[src/rtl/decode_lsps_scalar.sv]
// Scalar LSP decoder: codebook index -> ROM lookup (Hz, Q16) -> radians, ten writes to LSP RAM.
// Optional LSP_ORDER_CHECK_EN enforces a minimum spacing between successive LSPs.
module decode_lsps_scalar #(
  parameter int N = 32,
  parameter int Q = 16,
  parameter logic [N-1:0] HZTORAD = 32'h00000033
`ifdef LSP_ORDER_CHECK_EN
  , parameter logic [N-1:0] MIN_SEP = 32'h0000028F
`endif
) (
  input  logic         clk,
  input  logic         rst,
  input  logic         start_dlsp,
  input  logic [3:0]   indexes0,
  input  logic [3:0]   indexes1,
  input  logic [3:0]   indexes2,
  input  logic [3:0]   indexes3,
  input  logic [3:0]   indexes4,
  input  logic [3:0]   indexes5,
  input  logic [3:0]   indexes6,
  input  logic [3:0]   indexes7,
  input  logic [3:0]   indexes8,
  input  logic [3:0]   indexes9,
  output logic [7:0]   cb_addr,
  input  logic [N-1:0] cb_data,
  output logic [3:0]   addr_lsp,
  output logic [N-1:0] lsp_in,
  output logic         we_lsp,
  output logic         done_dlsp
);

  typedef enum logic [3:0] {
    S_START, S_LATCH_IDX, S_INIT_FOR, S_CHECK_FOR_I, S_SET_ADDR, S_SET_DELAY1,
    S_SET_DELAY2, S_CONVERT, S_WRITE_LSP, S_INCR_FOR_I, S_DONE
  } state_t;

  state_t         state_q, state_d;
  logic [3:0]     i_q, i_d;
  logic [3:0]     idx_q [10];
  logic [3:0]     idx_d [10];
  logic [7:0]     cb_addr_q, cb_addr_d;
  logic [3:0]     addr_lsp_q, addr_lsp_d;
  logic [N-1:0]   lsp_q, lsp_d;
  logic [N-1:0]   rad_q, rad_d;
  logic           we_q, we_d;
  logic           done_q, done_d;
  logic signed [2*N-1:0] prod;
  logic [N-1:0]   rad_calc;
`ifdef LSP_ORDER_CHECK_EN
  logic [N-1:0]   prev_q, prev_d;
  logic [N-1:0]   rad_floor;
`endif

  // Tail codebooks are smaller: 8 entries for LSPs 7..8, 4 entries for LSP 9.
  function automatic logic [3:0] clamp_idx(input logic [3:0] i, input logic [3:0] v);
    if (i < 4'd7)      return v;
    else if (i < 4'd9) return (v > 4'd7) ? 4'd7 : v;
    else               return (v > 4'd3) ? 4'd3 : v;
  endfunction

  always_comb begin
    prod     = $signed({{N{cb_data[N-1]}}, cb_data}) * $signed({{N{HZTORAD[N-1]}}, HZTORAD});
    rad_calc = N'(prod >>> Q);
`ifdef LSP_ORDER_CHECK_EN
    rad_floor = prev_q + MIN_SEP;
    if ((i_q != 4'd0) && ($signed(rad_calc) < $signed(rad_floor)))
      rad_calc = rad_floor;
`endif
  end

  always_comb begin
    state_d    = state_q;
    i_d        = i_q;
    idx_d      = idx_q;
    cb_addr_d  = cb_addr_q;
    addr_lsp_d = addr_lsp_q;
    lsp_d      = lsp_q;
    rad_d      = rad_q;
    we_d       = we_q;
    done_d     = done_q;
`ifdef LSP_ORDER_CHECK_EN
    prev_d     = prev_q;
`endif
    unique case (state_q)
      S_START: begin
        done_d = 1'b0;
        we_d   = 1'b0;
        if (start_dlsp) state_d = S_LATCH_IDX;
      end
      S_LATCH_IDX: begin
        idx_d[0] = indexes0; idx_d[1] = indexes1; idx_d[2] = indexes2;
        idx_d[3] = indexes3; idx_d[4] = indexes4; idx_d[5] = indexes5;
        idx_d[6] = indexes6; idx_d[7] = indexes7; idx_d[8] = indexes8;
        idx_d[9] = indexes9;
        state_d  = S_INIT_FOR;
      end
      S_INIT_FOR: begin
        i_d     = '0;
        state_d = S_CHECK_FOR_I;
      end
      S_CHECK_FOR_I: state_d = (i_q >= 4'd10) ? S_DONE : S_SET_ADDR;
      S_SET_ADDR: begin
        cb_addr_d  = {i_q, clamp_idx(i_q, idx_q[i_q])};
        addr_lsp_d = i_q;
        state_d    = S_SET_DELAY1;
      end
      S_SET_DELAY1: state_d = S_SET_DELAY2;
      S_SET_DELAY2: state_d = S_CONVERT;
      S_CONVERT: begin
        rad_d   = rad_calc;
`ifdef LSP_ORDER_CHECK_EN
        prev_d  = rad_calc;
`endif
        state_d = S_WRITE_LSP;
      end
      S_WRITE_LSP: begin
        lsp_d   = rad_q;
        we_d    = 1'b1;
        state_d = S_INCR_FOR_I;
      end
      S_INCR_FOR_I: begin
        we_d    = 1'b0;
        i_d     = i_q + 4'd1;
        state_d = S_CHECK_FOR_I;
      end
      S_DONE: begin
        done_d  = 1'b1;
        state_d = S_START;
      end
      default: state_d = S_START;
    endcase
  end

  always_ff @(posedge clk or negedge rst) begin
    if (!rst) begin
      state_q    <= S_START;
      i_q        <= '0;
      idx_q      <= '{default: '0};
      cb_addr_q  <= '0;
      addr_lsp_q <= '0;
      lsp_q      <= '0;
      rad_q      <= '0;
      we_q       <= 1'b0;
      done_q     <= 1'b0;
`ifdef LSP_ORDER_CHECK_EN
      prev_q     <= '0;
`endif
    end else begin
      state_q    <= state_d;
      i_q        <= i_d;
      idx_q      <= idx_d;
      cb_addr_q  <= cb_addr_d;
      addr_lsp_q <= addr_lsp_d;
      lsp_q      <= lsp_d;
      rad_q      <= rad_d;
      we_q       <= we_d;
      done_q     <= done_d;
`ifdef LSP_ORDER_CHECK_EN
      prev_q     <= prev_d;
`endif
    end
  end

  assign cb_addr   = cb_addr_q;
  assign addr_lsp  = addr_lsp_q;
  assign lsp_in    = lsp_q;
  assign we_lsp    = we_q;
  assign done_dlsp = done_q;

endmodule
[config.mk]
export PLATFORM = ihp-sg13g2
export DESIGN_NAME = decode_lsps_scalar
export DESIGN_NICKNAME = d
export VERILOG_FILES = /design/src/rtl/decode_lsps_scalar.sv
export SDC_FILE = /design/constraint.sdc
export NUM_CORES = 1
export LEC_CHECK = 0
export BUFFER_PORTS_ARGS = -buffer_cell sg13g2_buf_2
export CORE_MARGIN = 25
export CORE_UTILIZATION = 60
export DETAILED_ROUTE_END_ITERATION = 8
export PLACE_DENSITY = 0.86
export RECOVER_POWER = 50
export SETUP_SLACK_MARGIN = 0.15
export SYNTH_ARGS = -nofsm -noshare
export SYNTH_HDL_FRONTEND = slang
export SYNTH_SLANG_ARGS = --single-unit
[constraint.sdc]
create_clock -name clk -period 3.25 [get_ports clk]
set_input_delay 0.1625 -clock clk [delete_from_list [all_inputs] [get_ports clk]]
set_output_delay 0.1625 -clock clk [all_outputs]
set_load 0.02 [all_outputs]
[ihp-sg13g2_excerpts/config.mk]
# From ihp-sg13g2/config.mk (excerpt)
# A value set with ?= is a default, which the design's own settings replace.
export DONT_USE_CELLS += \
sg13g2_lgcp_1 \
sg13g2_sighold \
sg13g2_slgcp_1 \
sg13g2_dfrbp_2
export IO_PLACER_V ?= Metal2
export IO_PLACER_H ?= Metal3
export MIN_ROUTING_LAYER    ?= Metal2
export MAX_ROUTING_LAYER    ?= Metal5
[ihp-sg13g2_excerpts/tech.lef]
# From ihp-sg13g2/lef/sg13g2_tech.lef (excerpt)
LAYER Metal2
  TYPE ROUTING ;
  DIRECTION VERTICAL ;
  PITCH 0.48 ;
  WIDTH 0.20 ;
END Metal2
LAYER Metal3
  TYPE ROUTING ;
  DIRECTION HORIZONTAL ;
  PITCH 0.42 ;
  WIDTH 0.20 ;
END Metal3
LAYER Metal4
  TYPE ROUTING ;
  DIRECTION VERTICAL ;
  PITCH 0.48 ;
  WIDTH 0.20 ;
END Metal4
LAYER Metal5
  TYPE ROUTING ;
  DIRECTION HORIZONTAL ;
  PITCH 0.42 ;
  WIDTH 0.20 ;
END Metal5
# From ihp-sg13g2/lef/sg13g2_stdcell.lef (excerpt)
SITE CoreSite
  CLASS CORE ;
  SIZE 0.48 BY 3.78 ;
END CoreSite
[ihp-sg13g2_excerpts/setRC.tcl]
# From ihp-sg13g2/setRC.tcl (excerpt)
# Resistance in kohm and capacitance in pF, per um of wire. Final timing uses extracted values instead.
set_layer_rc -layer Metal2 -resistance 2.53519E-03 -capacitance 1.69121E-04
set_layer_rc -layer Metal3 -resistance 1.54329E-03 -capacitance 1.82832E-04
set_layer_rc -layer Metal4 -resistance 6.31424E-04 -capacitance 1.66454E-04
set_layer_rc -layer Metal5 -resistance 6.84051E-04 -capacitance 8.57431E-05
set_wire_rc -signal -resistance 2.07259E-03 -capacitance 1.73072E-04
set_wire_rc -clock -resistance 2.48603E-03 -capacitance 1.44812E-04
[ihp-sg13g2_excerpts/cells.lib]
/* Parts of the Liberty data used for synthesis and timing (excerpt, values as in the source). It
   holds, for a selection of cell families, the type with the most total area after synthesis of run
   1. Some cells of the worst setup path after synthesis of run 1 are included. Some of that path's
   arcs have their delay table, with only the index points near the path's slews and loads. Of an
   arc's conditions, only those that set its delay on the path are kept. Further tables are
   examples, with their first few index points only. Other cells, attributes and tables are omitted.
   */
/* ihp-sg13g2/lib/sg13g2_stdcell_typ_1p20V_25C.lib */
library (sg13g2_stdcell_typ_1p20V_25C) {
  delay_model : table_lookup;
  capacitive_load_unit (1,pf);
  leakage_power_unit : "1pW";
  time_unit : "1ns";
  voltage_unit : "1V";
  input_threshold_pct_fall : 50;
  input_threshold_pct_rise : 50;
  nom_temperature : 25;
  nom_voltage : 1.2;
  output_threshold_pct_fall : 50;
  output_threshold_pct_rise : 50;
  slew_lower_threshold_pct_fall : 20;
  slew_lower_threshold_pct_rise : 20;
  slew_upper_threshold_pct_fall : 80;
  slew_upper_threshold_pct_rise : 80;
  operating_conditions (sg13g2_stdcell_typ_1p20V_25C) {
    process : 1;
    temperature : 25;
    voltage : 1.2;
  }
  power_lut_template (POWER_7x7ds1) {
    variable_1 : input_transition_time;
    variable_2 : total_output_net_capacitance;
  }
  lu_table_template (TIMING_DELAY_7x7ds1) {
    variable_1 : input_net_transition;
    variable_2 : total_output_net_capacitance;
  }
  power_lut_template (passive_POWER_7x1ds1) {
    variable_1 : input_transition_time;
  }
  cell (sg13g2_a21oi_1) {
    area : 9.072;
    cell_leakage_power : 114.477;
    pin (Y) {
      direction : "output";
      function : "!((A1*A2)+B1)";
    }
    pin (A1) {
      direction : "input";
      capacitance : 0.00301392;
    }
    pin (A2) {
      direction : "input";
      capacitance : 0.00304949;
    }
    pin (B1) {
      direction : "input";
      capacitance : 0.00287829;
    }
  }
  cell (sg13g2_a21oi_2) {
    area : 14.5152;
    pin (Y) {
      direction : "output";
      function : "!((A1*A2)+B1)";
      timing () {
        related_pin : "A2";
        timing_sense : negative_unate;
        timing_type : combinational;
        cell_fall (TIMING_DELAY_7x7ds1) {
          index_1 ("0.0186, 0.0966, 0.174");
          index_2 ("0.001, 0.0468");
          values ( \
            "0.0407251, 0.137925", \
            "0.0687005, 0.175312", \
            "0.0866366, 0.20758" \
          );
        }
      }
    }
    pin (A1) {
      direction : "input";
      capacitance : 0.00581304;
    }
    pin (A2) {
      direction : "input";
      capacitance : 0.00608028;
    }
    pin (B1) {
      direction : "input";
      capacitance : 0.00564011;
    }
  }
  cell (sg13g2_buf_8) {
    area : 23.5872;
    pin (X) {
      direction : "output";
      function : "A";
      timing () {
        related_pin : "A";
        timing_sense : positive_unate;
        timing_type : combinational;
        cell_rise (TIMING_DELAY_7x7ds1) {
          index_1 ("0.0186, 0.0966, 0.174");
          index_2 ("0.001, 0.1872, 0.312");
          values ( \
            "0.0558704, 0.128711, 0.172578", \
            "0.0936785, 0.167695, 0.211413", \
            "0.118276, 0.194256, 0.23788" \
          );
        }
      }
    }
    pin (A) {
      direction : "input";
      capacitance : 0.00856578;
    }
  }
  cell (sg13g2_dfrbpq_1) {
    area : 48.9888;
    cell_leakage_power : 510.516;
    pin (Q) {
      direction : "output";
      function : "IQ";
    }
    pin (CLK) {
      direction : "input";
      capacitance : 0.00276968;
      internal_power () {
        rise_power (passive_POWER_7x1ds1) {
          index_1 ("0.0186, 0.0966, 0.174");
          values ( \
            "0.0110468, 0.0106605, 0.0106869" \
          );
        }
      }
    }
    pin (D) {
      direction : "input";
      capacitance : 0.00141962;
    }
    pin (RESET_B) {
      direction : "input";
      capacitance : 0.00508666;
    }
    ff (IQ,IQN) {
      clear : "RESET_B'";
      clocked_on : "CLK";
      next_state : "D";
    }
  }
  cell (sg13g2_mux2_1) {
    area : 18.144;
    cell_leakage_power : 246.339;
    pin (X) {
      direction : "output";
      function : "(!S*A0)+(S*A1)";
      timing () {
        related_pin : "S";
        timing_sense : negative_unate;
        timing_type : combinational;
        when : "(A0 * !A1)";
        cell_fall (TIMING_DELAY_7x7ds1) {
          index_1 ("0.0966, 0.174");
          index_2 ("0.001, 0.0234");
          values ( \
            "0.171992, 0.237997", \
            "0.193266, 0.259153" \
          );
        }
      }
      internal_power () {
        related_pin : "S";
        rise_power (POWER_7x7ds1) {
          index_1 ("0.0186, 0.0966");
          index_2 ("0.001, 0.0234");
          values ( \
            "0.00907677, 0.00945737", \
            "0.00898543, 0.00934673" \
          );
        }
      }
    }
    pin (A0) {
      direction : "input";
      capacitance : 0.00278055;
    }
    pin (A1) {
      direction : "input";
      capacitance : 0.00288461;
    }
    pin (S) {
      direction : "input";
      capacitance : 0.00505031;
    }
  }
  cell (sg13g2_o21ai_1) {
    area : 9.072;
    cell_leakage_power : 126.64;
    pin (Y) {
      direction : "output";
      function : "!((A1+A2)*B1)";
      timing () {
        related_pin : "A2";
        timing_sense : negative_unate;
        timing_type : combinational;
        cell_fall (TIMING_DELAY_7x7ds1) {
          index_1 ("0.0186, 0.0966");
          index_2 ("0.001, 0.0234");
          values ( \
            "0.0393224, 0.133673", \
            "0.0625656, 0.168741" \
          );
        }
      }
    }
    pin (A1) {
      direction : "input";
      capacitance : 0.00337155;
    }
    pin (A2) {
      direction : "input";
      capacitance : 0.0033406;
    }
    pin (B1) {
      direction : "input";
      capacitance : 0.00320963;
    }
  }
  cell (sg13g2_xnor2_1) {
    area : 14.5152;
    cell_leakage_power : 194.767;
    pin (Y) {
      direction : "output";
      function : "!(A^B)";
      timing () {
        related_pin : "B";
        timing_sense : positive_unate;
        timing_type : combinational;
        when : "A";
        cell_rise (TIMING_DELAY_7x7ds1) {
          index_1 ("0.0186, 0.0966, 0.174");
          index_2 ("0.001, 0.0234");
          values ( \
            "0.0680719, 0.134896", \
            "0.100331, 0.168662", \
            "0.121679, 0.190904" \
          );
        }
      }
      timing () {
        related_pin : "B";
        timing_sense : non_unate;
        timing_type : combinational;
        cell_rise (TIMING_DELAY_7x7ds1) {
          index_1 ("0.0186, 0.0966, 0.174");
          index_2 ("0.001, 0.0234");
          values ( \
            "0.04714, 0.18021", \
            "0.0754391, 0.216223", \
            "0.0931871, 0.250497" \
          );
        }
      }
    }
    pin (A) {
      direction : "input";
      capacitance : 0.00562179;
    }
    pin (B) {
      direction : "input";
      capacitance : 0.00508831;
    }
  }
}
**After elaboration in Yosys (flattened, before gate mapping)**

Index checks and enable logic that the tools add are counted.

- Add/sub/neg operators: 1
- $mul: 1
- Order comparisons: 6
- Equality and inequality tests: 11
- Muxes and demuxes: 13
- Bitwise logic cells: 1
- Reduce and logical (&&, ||, !) cells: 6

Operators with widths:

| kind | number |
|---|---|
| $mul 32x7->39 const B | 1 |
| $pmux 4 s9 | 1 |
| $mux 4 | 8 |
| $bmux 4 s4 | 1 |
| $eq 4x3->1 const B | 4 |
| $eq 4x4->1 const B | 3 |
| $eq 4x2->1 const B | 2 |
| $pmux 4 s2 | 1 |
| $reduce_bool 2->1 | 3 |
| $ge 5x5->1 const B | 1 |
| $not 4->5 | 1 |
| $add 4x1->4 const B | 1 |
| $eq 4x1->1 const B | 1 |
| $ge 4x4->1 const B | 1 |
| $gt 4x2->1 const B | 1 |
| $gt 4x3->1 const B | 1 |
| $logic_not 4->1 | 1 |
| $lt 4x3->1 const B | 1 |
| $lt 4x4->1 const B | 1 |
| $pmux 1 s2 | 2 |
| $reduce_or 2->1 | 2 |
| $ne 2x2->1 const B | 1 |

- Bits in registers: 126
- Bits of input ports: 75
- Output and inout port bits: 46
- Word-level logic and storage cells: 57

**Depth between registers and ports, before layout**

Gate-level depths: netlist of run 1.

- Depth after elaboration: 8
- Gate-level depth with buffers: 20
- Depth with buffers taken out: 17

**Worst setup path after synthesis of run 1**

Ideal clock, no wire load.

- Kind: in2reg
- Start: input cb_data[13]
- End: register rad_q[17]
- Setup time: 0.126 ns
- Arrival: 2.275 ns
- Data required time: 3.124 ns
- Setup slack: 0.849 ns
- Cell stages on the path: 17
- Path buffers: 1
- Cells stage by stage: buf_8 -> xor2_1 -> mux2_1 -> a22oi_1 -> a21oi_2 -> a221oi_1 -> xnor2_1 -> nand4_1 -> or4_1 -> a22oi_1 -> a221oi_1 -> o21ai_1 -> a21o_1 -> a21oi_2 -> o21ai_1 -> xnor2_1 -> o21ai_1

- Word-level cells in the longest chain between the ends: 1

Ends and longest elaborated chain:

| item | RTL line | source |
|---|---|---|
| from (decl) | 25 | `input logic [N-1:0] cb_data,` |
| $mul 32x7->39 | 62 | `prod = $signed({{N{cb_data[N-1]}}, cb_data}) * $signed({{N{HZTORAD[N-1]}}, HZTORAD});` |
| to (signal assigned) | 155 | `rad_q <= rad_d;` |
| to (decl) | 44 | `logic [N-1:0] rad_q, rad_d;` |

Every way passes these cells.
A chain may end at the register's enable or synchronous reset.

**Worst setup path after layout of run 1**

Same ends and word-level chain as after synthesis.

**Use of the excerpt's cells after synthesis of run 1**

Instances and area:

| cell | number | total area (um^2) |
|---|---|---|
| dfrbpq_1 | 102 | 4,996.9 |
| mux2_1 | 99 | 1,796.3 |
| xnor2_1 | 92 | 1,335.4 |
| o21ai_1 | 125 | 1,134.0 |
| a21oi_1 | 101 | 916.3 |
| buf_8 | 12 | 283.0 |
| a21oi_2 | 5 | 72.6 |
| other types (25) | 746 | 7,218.5 |
| total | 1,282 | 17,752.9 |

**Slew, load and delay along the worst setup path after synthesis of run 1**

Ideal clock, no wire load.

- Kind: in2reg
- Input arrival: 0.1625 ns

Arc by arc:

| cell | timing arc | edges | slew at the input (ns) | fanout | output load (pF) | arc delay (ns) | arrival at the output (ns) |
|---|---|---|---|---|---|---|---|
| buf_8 | A to X | rise to rise | 0.0000 | 9 | 0.0323 | 0.0590 | 0.2215 |
| xor2_1 | B to X | rise to rise | 0.0287 | 4 | 0.0143 | 0.1552 | 0.3768 |
| mux2_1 | S to X | rise to fall | 0.1448 | 1 | 0.0029 | 0.1908 | 0.5676 |
| a22oi_1 | B1 to Y | fall to rise | 0.0356 | 4 | 0.0140 | 0.1413 | 0.7089 |
| a21oi_2 | A2 to Y | rise to fall | 0.1564 | 2 | 0.0052 | 0.0933 | 0.8022 |
| a221oi_1 | A2 to Y | fall to rise | 0.0509 | 1 | 0.0051 | 0.1679 | 0.9701 |
| xnor2_1 | B to Y | rise to rise | 0.1339 | 3 | 0.0094 | 0.1396 | 1.1096 |
| nand4_1 | C to Y | rise to fall | 0.1217 | 2 | 0.0055 | 0.1477 | 1.2574 |
| or4_1 | B to X | fall to fall | 0.1044 | 2 | 0.0051 | 0.2259 | 1.4833 |
| a22oi_1 | B1 to Y | fall to rise | 0.0490 | 2 | 0.0059 | 0.0982 | 1.5815 |
| a221oi_1 | A1 to Y | rise to fall | 0.0925 | 4 | 0.0119 | 0.1368 | 1.7183 |
| o21ai_1 | A2 to Y | fall to rise | 0.1215 | 1 | 0.0027 | 0.1074 | 1.8257 |
| a21o_1 | A1 to X | rise to rise | 0.0791 | 2 | 0.0093 | 0.1347 | 1.9604 |
| a21oi_2 | A2 to Y | rise to fall | 0.0533 | 1 | 0.0032 | 0.0579 | 2.0184 |
| o21ai_1 | A2 to Y | fall to rise | 0.0370 | 1 | 0.0051 | 0.0946 | 2.1130 |
| xnor2_1 | B to Y | rise to rise | 0.0890 | 1 | 0.0035 | 0.1049 | 2.2179 |
| o21ai_1 | A2 to Y | rise to fall | 0.0704 | 1 | 0.0014 | 0.0567 | 2.2746 |

- Arrival: 2.2746 ns
- Data required time: 3.1236 ns
- Setup slack: 0.8489 ns

==> results of run 1 <==
kinds of logic (layout without fill, tap and decap cells):
group,after synthesis,after routing,share of synthesized area
AND/OR/NAND/NOR,478,478,0.2371
AO/OA/AOI/OAI,316,316,0.1801
XOR/XNOR,126,126,0.1030
buffers and inverters,153,293,0.07992
flip-flops,102,102,0.2815
multiplexers,107,107,0.1184
cell usage after synthesis, drive strengths merged:
library cell and n:
a21o 35, a21oi 106, a221oi 24, a22oi 26, and2 29, and3 13, buf 106, dfrbpq 102
inv 47, mux2 99, mux4 8, nand2 120, nand2b 61, nand3 38, nand3b 22, nand4 12
nor2 58, nor2b 54, nor3 25, nor4 9, o21ai 125, or2 31, or3 3, or4 3
xnor2 92, xor2 34
state kept, by name, summed over array words and instances, names as in the netlist:
name and cells:
idx_q 40, we_lsp 1, cb_addr 8, done_dlsp 1, rad_q 22, i_q 4
lsp_in 22, state_q 4
per-stage QoR:
step	instances	hold WS, ns
finish	1422	0.05538
global route	1422	0.02355
CTS	1422	0.03668
detailed placement	1395	0.2815
global placement	1395	0.2732
floorplan	1282	0.2595
worst max-delay path by stage:
| stage | slack (ns) | cells past startpoint | startpoint | endpoint |
|---|---|---|---|---|
| after detailed placement | 0.31 | 20 | cb_data[13] | rad_q[17] |
| final | 0.57 | 20 | cb_data[13] | rad_q[17] |
| after global placement | 0.39 | 19 | cb_data[13] | rad_q[14] |
| after floorplan | 0.85 | 17 | cb_data[13] | rad_q[17] |
| after CTS | 0.61 | 20 | cb_data[13] | rad_q[17] |
| after global routing | 0.30 | 19 | cb_data[13] | rad_q[18] |
final cells by class:
class	count	area, um2	share of cell area
Multi-Input combinational cell	1027	11340	0.5924
Clock buffer	17	749.3	0.03915
Timing Repair Buffer	219	1745	0.09119
Inverter	47	255.8	0.01337
Sequential cell	102	4997	0.2611
Clock inverter	10	54.43	0.002844
layer usage:
layer	wire length [um]	track usage	vias up
Metal1	-	-	4769
Metal2	18110	0.2376	4129
Metal3	14750	0.1384	229
Metal4	1199	0.001264	0
Metal5	0	0	-
report_power, final:
part	internal (mW)	switching, mW
combinational	1.05	1.20
sequential	2.49	0.221
clock	0.745	0.356
==> key figures, run 1 <==
Power and ir drop
  • Maximum VDD drop: 0.004822 V
  • Leak: about 740 nW
  • P per Cell Area: 316.6 nW/um2
  • Total power: 6.059 mW

Outcome
  • Failing checks: max-fanout violations
  • Status: finished, violations left

Global route
  • First-pass GRT wire length: 54760 um
  • GRT overflow: 0
  • Vias in the first global route: between 8000 and 9000
  • Largest net degree at the start of global routing: 17
  • Antenna violations before repair: 0
  • Total Routing Usage GR: 0.09164

Setup path
  • Crit path buffers/inverters: 3
  • Crit path largest cell delay: 0.29 ns
  • Crit Reg-Reg Endpoint: cb_addr[2]
  • Reg-to-reg setup timing slack: 1.33 ns
  • Crit path launch type: input port
  • Worst-path fanout max: 8
  • R2R depth: 10
  • Crit. End Element: flip-flop
  • CP max-delay cell: a221oi_1
  • Worst path top cell family by delay: compound AO/OA/AOI/OAI gates
  • Cells along the critical path: buf_2 > buf_1 > buf_1 > xnor2_1 > nor2_1 > a22oi_1 > xnor2_1 > xnor2_1 > a21o_1 > o21ai_1 > a21oi_2 > nand2b_1 > a22oi_1 > a221oi_1 > o21ai_1 > a21o_1 > a21oi_2 > o21ai_1 > xnor2_1 > o21ai_1
  • Crit path kind: in2reg
  • Reg-to-Reg Start: i_q[0]
  • CP arrival: 2.84 ns
  • Worst path required time: between 3 and 4 ns

Job
  • Max-Cap Viols: 0

Clocking
  • Clk buf depth: 2
  • CTS sink cnt: 102
  • Post-CTS Setup Inserts: 0
  • H-tree depth: 4
  • Total CTS buffers: 17
  • Post_cts resized: 0
  • CTS tree: done
  • Clk root buf: buf_8
  • Reg clk slew, reported paths: 0.03 ns
  • Hold buffers post-CTS: 0
  • Clock Latency Late Sink: 0.30 ns

Floorplanning
  • Die height: 222.0 um
  • Row cnt: 45
  • Die area: 49290 um2
  • Die Wd: ~220 um
  • Initial Util: 0.6091
  • Core area: 29150 um2
  • Tap cells: 0
  • I/O pins: 121

Placed design
  • Placed cell area: 18400 um2
  • Gpl congestion: between 0.5 and 0.6
  • Final HPWL DP: 27530 um
  • Input/output buffers: 120
  • Dpl ws: 0.3071 ns

Yosys
  • Most area-consuming cells after synthesis: dfrbpq_1 28%, mux2_1 10%, xnor2_1 7.5%
  • Top cell type's share of synthesized area: 0.2815
  • Syn_area_per_cell: 13.85 um2
  • Synth cell types: 32
  • Synth Register Bits: 102
  • Yosys synthesis warning count: 1
  • Gate Count Post-Synth: 1282
  • Seq/Total Area, Yosys: 0.2815
  • Syn_nets: roughly 1400
  • Synth Cell Area: 17750 um2
  • Yosys top cell by area: dfrbpq_1

STA
  • Min Tclk post-route: 2.677 ns
  • Max-fanout violation count: 1
  • Relative slew slack: 0.5351
  • Final-report max-slew violation count: 0
  • RSZ-0062 raised after global routing: false
  • PnR worst setup slack: 0.5727 ns
  • Final Setup Violations: 0
  • Final Hold Viols: 0
  • Slew @ Worst Pin: 1.166 ns
  • Final period utilization: 0.8238
  • Setup TNS Final: 0 ns
  • Clk_skew: ~0.011 ns
  • Highest clock rate: 0.3735 GHz

Routing
  • Wire length per cell: 23.96 um
  • Via density: between 6 and 7
  • # DRC: 0
  • Drt pass-1 iters: 5
  • Routed Antenna Nets: 0
  • WL final: 34070 um
  • Vias: 9127
  • Drt initial violations: 576

Worst hold path
  • Class of the worst hold path: in2reg
  • Hold_sp: indexes1[1]
  • Hold path cells: 2
  • Hold EP: idx_q[33]

Finish
  • Final instance area: about 19000 um2
  • Area growth syn-to-layout: 7.808%
  • Share of cells above drive strength 1: 0.07665
  • Final net count: 1489
  • Most frequent cells in the layout: 133 x buf_1, 125 x o21ai_1, 120 x nand2_1, 102 x dfrbpq_1, 101 x a21oi_1
  • Util after Layout: 0.6566
  • # diodes: 0
  • Layout filler cell count: 1455
  • Commonest non-fill, non-tap cell in the layout: buf_1
Power figures use the tool's default switching activity.
==> run 2, diff against run 1 <==
- ABC_AREA: default -> 1
- CORE_UTILIZATION: 60 -> 55
- PLACE_DENSITY: 0.86 -> 0.84
- clock period: 3.25 -> 2.4 ns (I/O delays scaled with it)
==> key figures, run 2 <==
Outcome
  • Status: finished, violations left
  • Failing checks: max-fanout violations

Yosys
  • Most frequent cells after synthesis: 204 x nand2_1, 125 x inv_1, 118 x nor2_1
  • Gate Count Post-Synth: between 1000 and 1500
  • Count leader, synth: nand2_1
  • Yosys top cell by area: dfrbpq_1
  • Syn_nets: 1326
  • Syn_area_per_cell: 12.95 um2
  • Synth Register Bits: around 100
  • Most area-consuming cells after synthesis: dfrbpq_1 31%, nand2_1 9.1%, xnor2_1 9.0%
  • Synth Cell Area: 16200 um2
  • Yosys synthesis warning count: 1
  • Top cell type's share of synthesized area: 0.3084
  • Synth Flop Type: dfrbpq_1
  • Synth cell types: 34
  • Seq/Total Area, Yosys: 0.3084

Placed design
  • Placed cell count: around 1400
  • Gpl congestion: ~0.56
  • Final HPWL DP: 24670 um
  • Dpl ws: -0.1013 ns
  • Input/output buffers: 120

STA
  • Final-report max-slew violation count: 0
  • Min Tclk post-route: 2.081 ns
  • Final Hold Viols: 0
  • Final Setup Violations: 0
  • Max-fanout violation count: 1
  • Slew @ Worst Pin: 0.4864 ns
  • Clk_skew: 0.005392 ns
  • Setup TNS Final: 0 ns
  • Highest clock rate: 0.4805 GHz
  • PnR worst setup slack: between 0.3 and 0.4 ns
  • RSZ-0062 raised after global routing: false
  • Final period utilization: 0.8672
  • Relative slew slack: 0.8060
  • Min Hold Slack: 0.01545 ns

Floorplanning
  • I/O pins: between 100 and 150
  • Tap cells: 0
  • Die Wd: roughly 220 um
  • Core area: 29070 um2
  • Die area: just under 50000 um2
  • Row cnt: 45
  • Initial Util: 0.5574
  • Die height: roughly 220 um

Finish
  • Max reg flops: 40
  • Most frequent cells in the layout: 181 x nand2_1, 133 x inv_1, 118 x buf_1, 115 x nor2_1, 102 x dfrbpq_1
  • Non-Filler Instances: 1425
  • Share of cells above drive strength 1: 0.1649
  • Layout filler cell count: 1524
  • Area growth syn-to-layout: 12.38%
  • Final net count: 1492
  • Largest reg by FF count: idx_q
  • Commonest non-fill, non-tap cell in the layout: nand2_1
  • # diodes: 0

Power and ir drop
  • Clock power share: 0.225
  • Seq pwr share: 0.437
  • Pint: 4.732 mW
  • Switching Fraction: 0.2929
  • Leak: 794.9 nW
  • Total power: 6.693 mW
  • Comb power frac: 0.338
  • P per Cell Area: 367.6 nW/um2
  • Sw power: 1.960 mW
  • Maximum VDD drop: 0.01209 V

Setup path
  • Crit path kind: in2reg
  • Crit path largest cell delay: 0.15 ns
  • Most used cell, CP: nand2_2
  • CP arrival: 2.26 ns
  • Worst-path fanout max: 6
  • Crit path launch type: input port
  • Crit. End Element: flip-flop
  • CP max-delay cell: nand3_1
  • Worst path required time: 2.57 ns

Routing
  • Via density: roughly 5.7
  • Routed Antenna Nets: 0
  • Metal3 wire len: 12910 um
  • Metal4 wire len: 747 um
  • # DRC: 0
  • Drt initial violations: 364
  • WL final: 30440 um
  • Wire length per cell: about 21 um
  • Vias: 8078
  • Drt pass-1 iters: 4
  • Wl on Metal2: approximately 17000 um

Clocking
  • Clock Latency Late Sink: 0.29 ns
  • CTS sink cnt: about 100
  • Reg clk slew, reported paths: 0.03 ns
  • Total CTS buffers: 17
  • H-tree depth: 4
  • CTS tree: done
  • Clk buf depth: 2
  • Clk root buf: buf_8

Global route
  • First-pass GRT wire length: 47570 um
  • Vias in the first global route: between 7000 and 8000
  • GRT overflow: 0
  • Antenna violations before repair: 0
  • Total Routing Usage GR: 0.08042
  • Largest net degree at the start of global routing: 17

Worst hold path
  • Class of the worst hold path: in2reg

Job
  • Max-Cap Viols: 0
[run 2: cell types whose count changed in the layout (fill, tap and decap cells not counted), sizes merged, moves of 22 or more]
cell and change:
mux2 -38, nand3 +35, a21o -22, nand2b -23, o21ai -64, nand2 +136
inv +96, or2 -22, nor2 +76
[run 2: path summary, 6_finish.rpt]
kind | depth (start not counted) | endpoint | slack [ns] | startpoint
max in group asynchronous | 4 | rad_q[4] | 1.49 | rst
hold reg to reg | 2 | cb_addr[0] | 0.29 | cb_addr[0]
hold / removal | 3 | state_q[0] | 0.02 | start_dlsp
setup reg to reg | 11 | cb_addr[2] | 0.88 | i_q[1]
setup / recovery | 31 | rad_q[13] | 0.32 | cb_data[1]
min in group asynchronous | 1 | lsp_in[9] | 0.18 | rst
[run 2: stage by stage]
step / util / instance area [um2]
finish: 0.6263 / 18210
global route: 0.6263 / 18210
CTS: 0.6122 / 17800
detailed placement: 0.5801 / 16860
global placement: 0.5801 / 16860
floorplan: - / 16200
[run 2: layer usage]
layer,GRT usage,part of all wire,up-vias
Metal4,0,0.025,0
Metal1,-,-,4393
Metal3,0.1256,0.42,150
Metal5,0,0,-
Metal2,0.2045,0.55,3535
[run 2: final cells by class]
class / count / area, um2 / area share
clock buffer: 17 / 749.3 / 0.04116
clock inverter: 10 / 54.43 / 0.002990
inverter: 143 / 880.0 / 0.04834
multi-input combinational: 942 / 9647 / 0.5299
sequential: 102 / 4997 / 0.2745
timing repair buffer: 211 / 1878 / 0.1031
[run 2: timing repair]
| item | CTS | global route |
|---|---|---|
| setup buffers | 0 | 26 |
| hold buffers | 8 | 0 |
| setup endpoints to repair | 0 | 13 |
| resized for setup | 0 | 59 |
| hold endpoints to repair | 8 | 0 |
[run 2: critical path, delay by kind of cell]
| family | cells | cell delay, ns |
|---|---|---|
| AO/OA/AOI/OAI | 2 | 0.18 |
| AND/OR/NAND/NOR | 27 | 1.77 |
| buffers and inverters | 2 | 0.19 |
[run 2: logic make-up after synthesis]
logic type             after synthesis  synth area share
buffers and inverters              207            0.1051
flip-flops                         102            0.3084
AND/OR/NAND/NOR                    568            0.2918
multiplexers                        61           0.06832
AO/OA/AOI/OAI                      187            0.1135
XOR/XNOR                           126            0.1129
[run 2: power by group through the flow]
stage / clock network, mW / logic (mW) / registers [mW]
4_1_cts: 1.52 / 2.19 / 2.93
6_report: 1.51 / 2.26 / 2.92
2_1_floorplan: 0 / 1.60 / 2.98
3_3_place_gp: 0 / 2.11 / 2.94
5_1_grt: 1.58 / 2.51 / 2.96
3_5_place_dp: 0 / 2.17 / 2.95
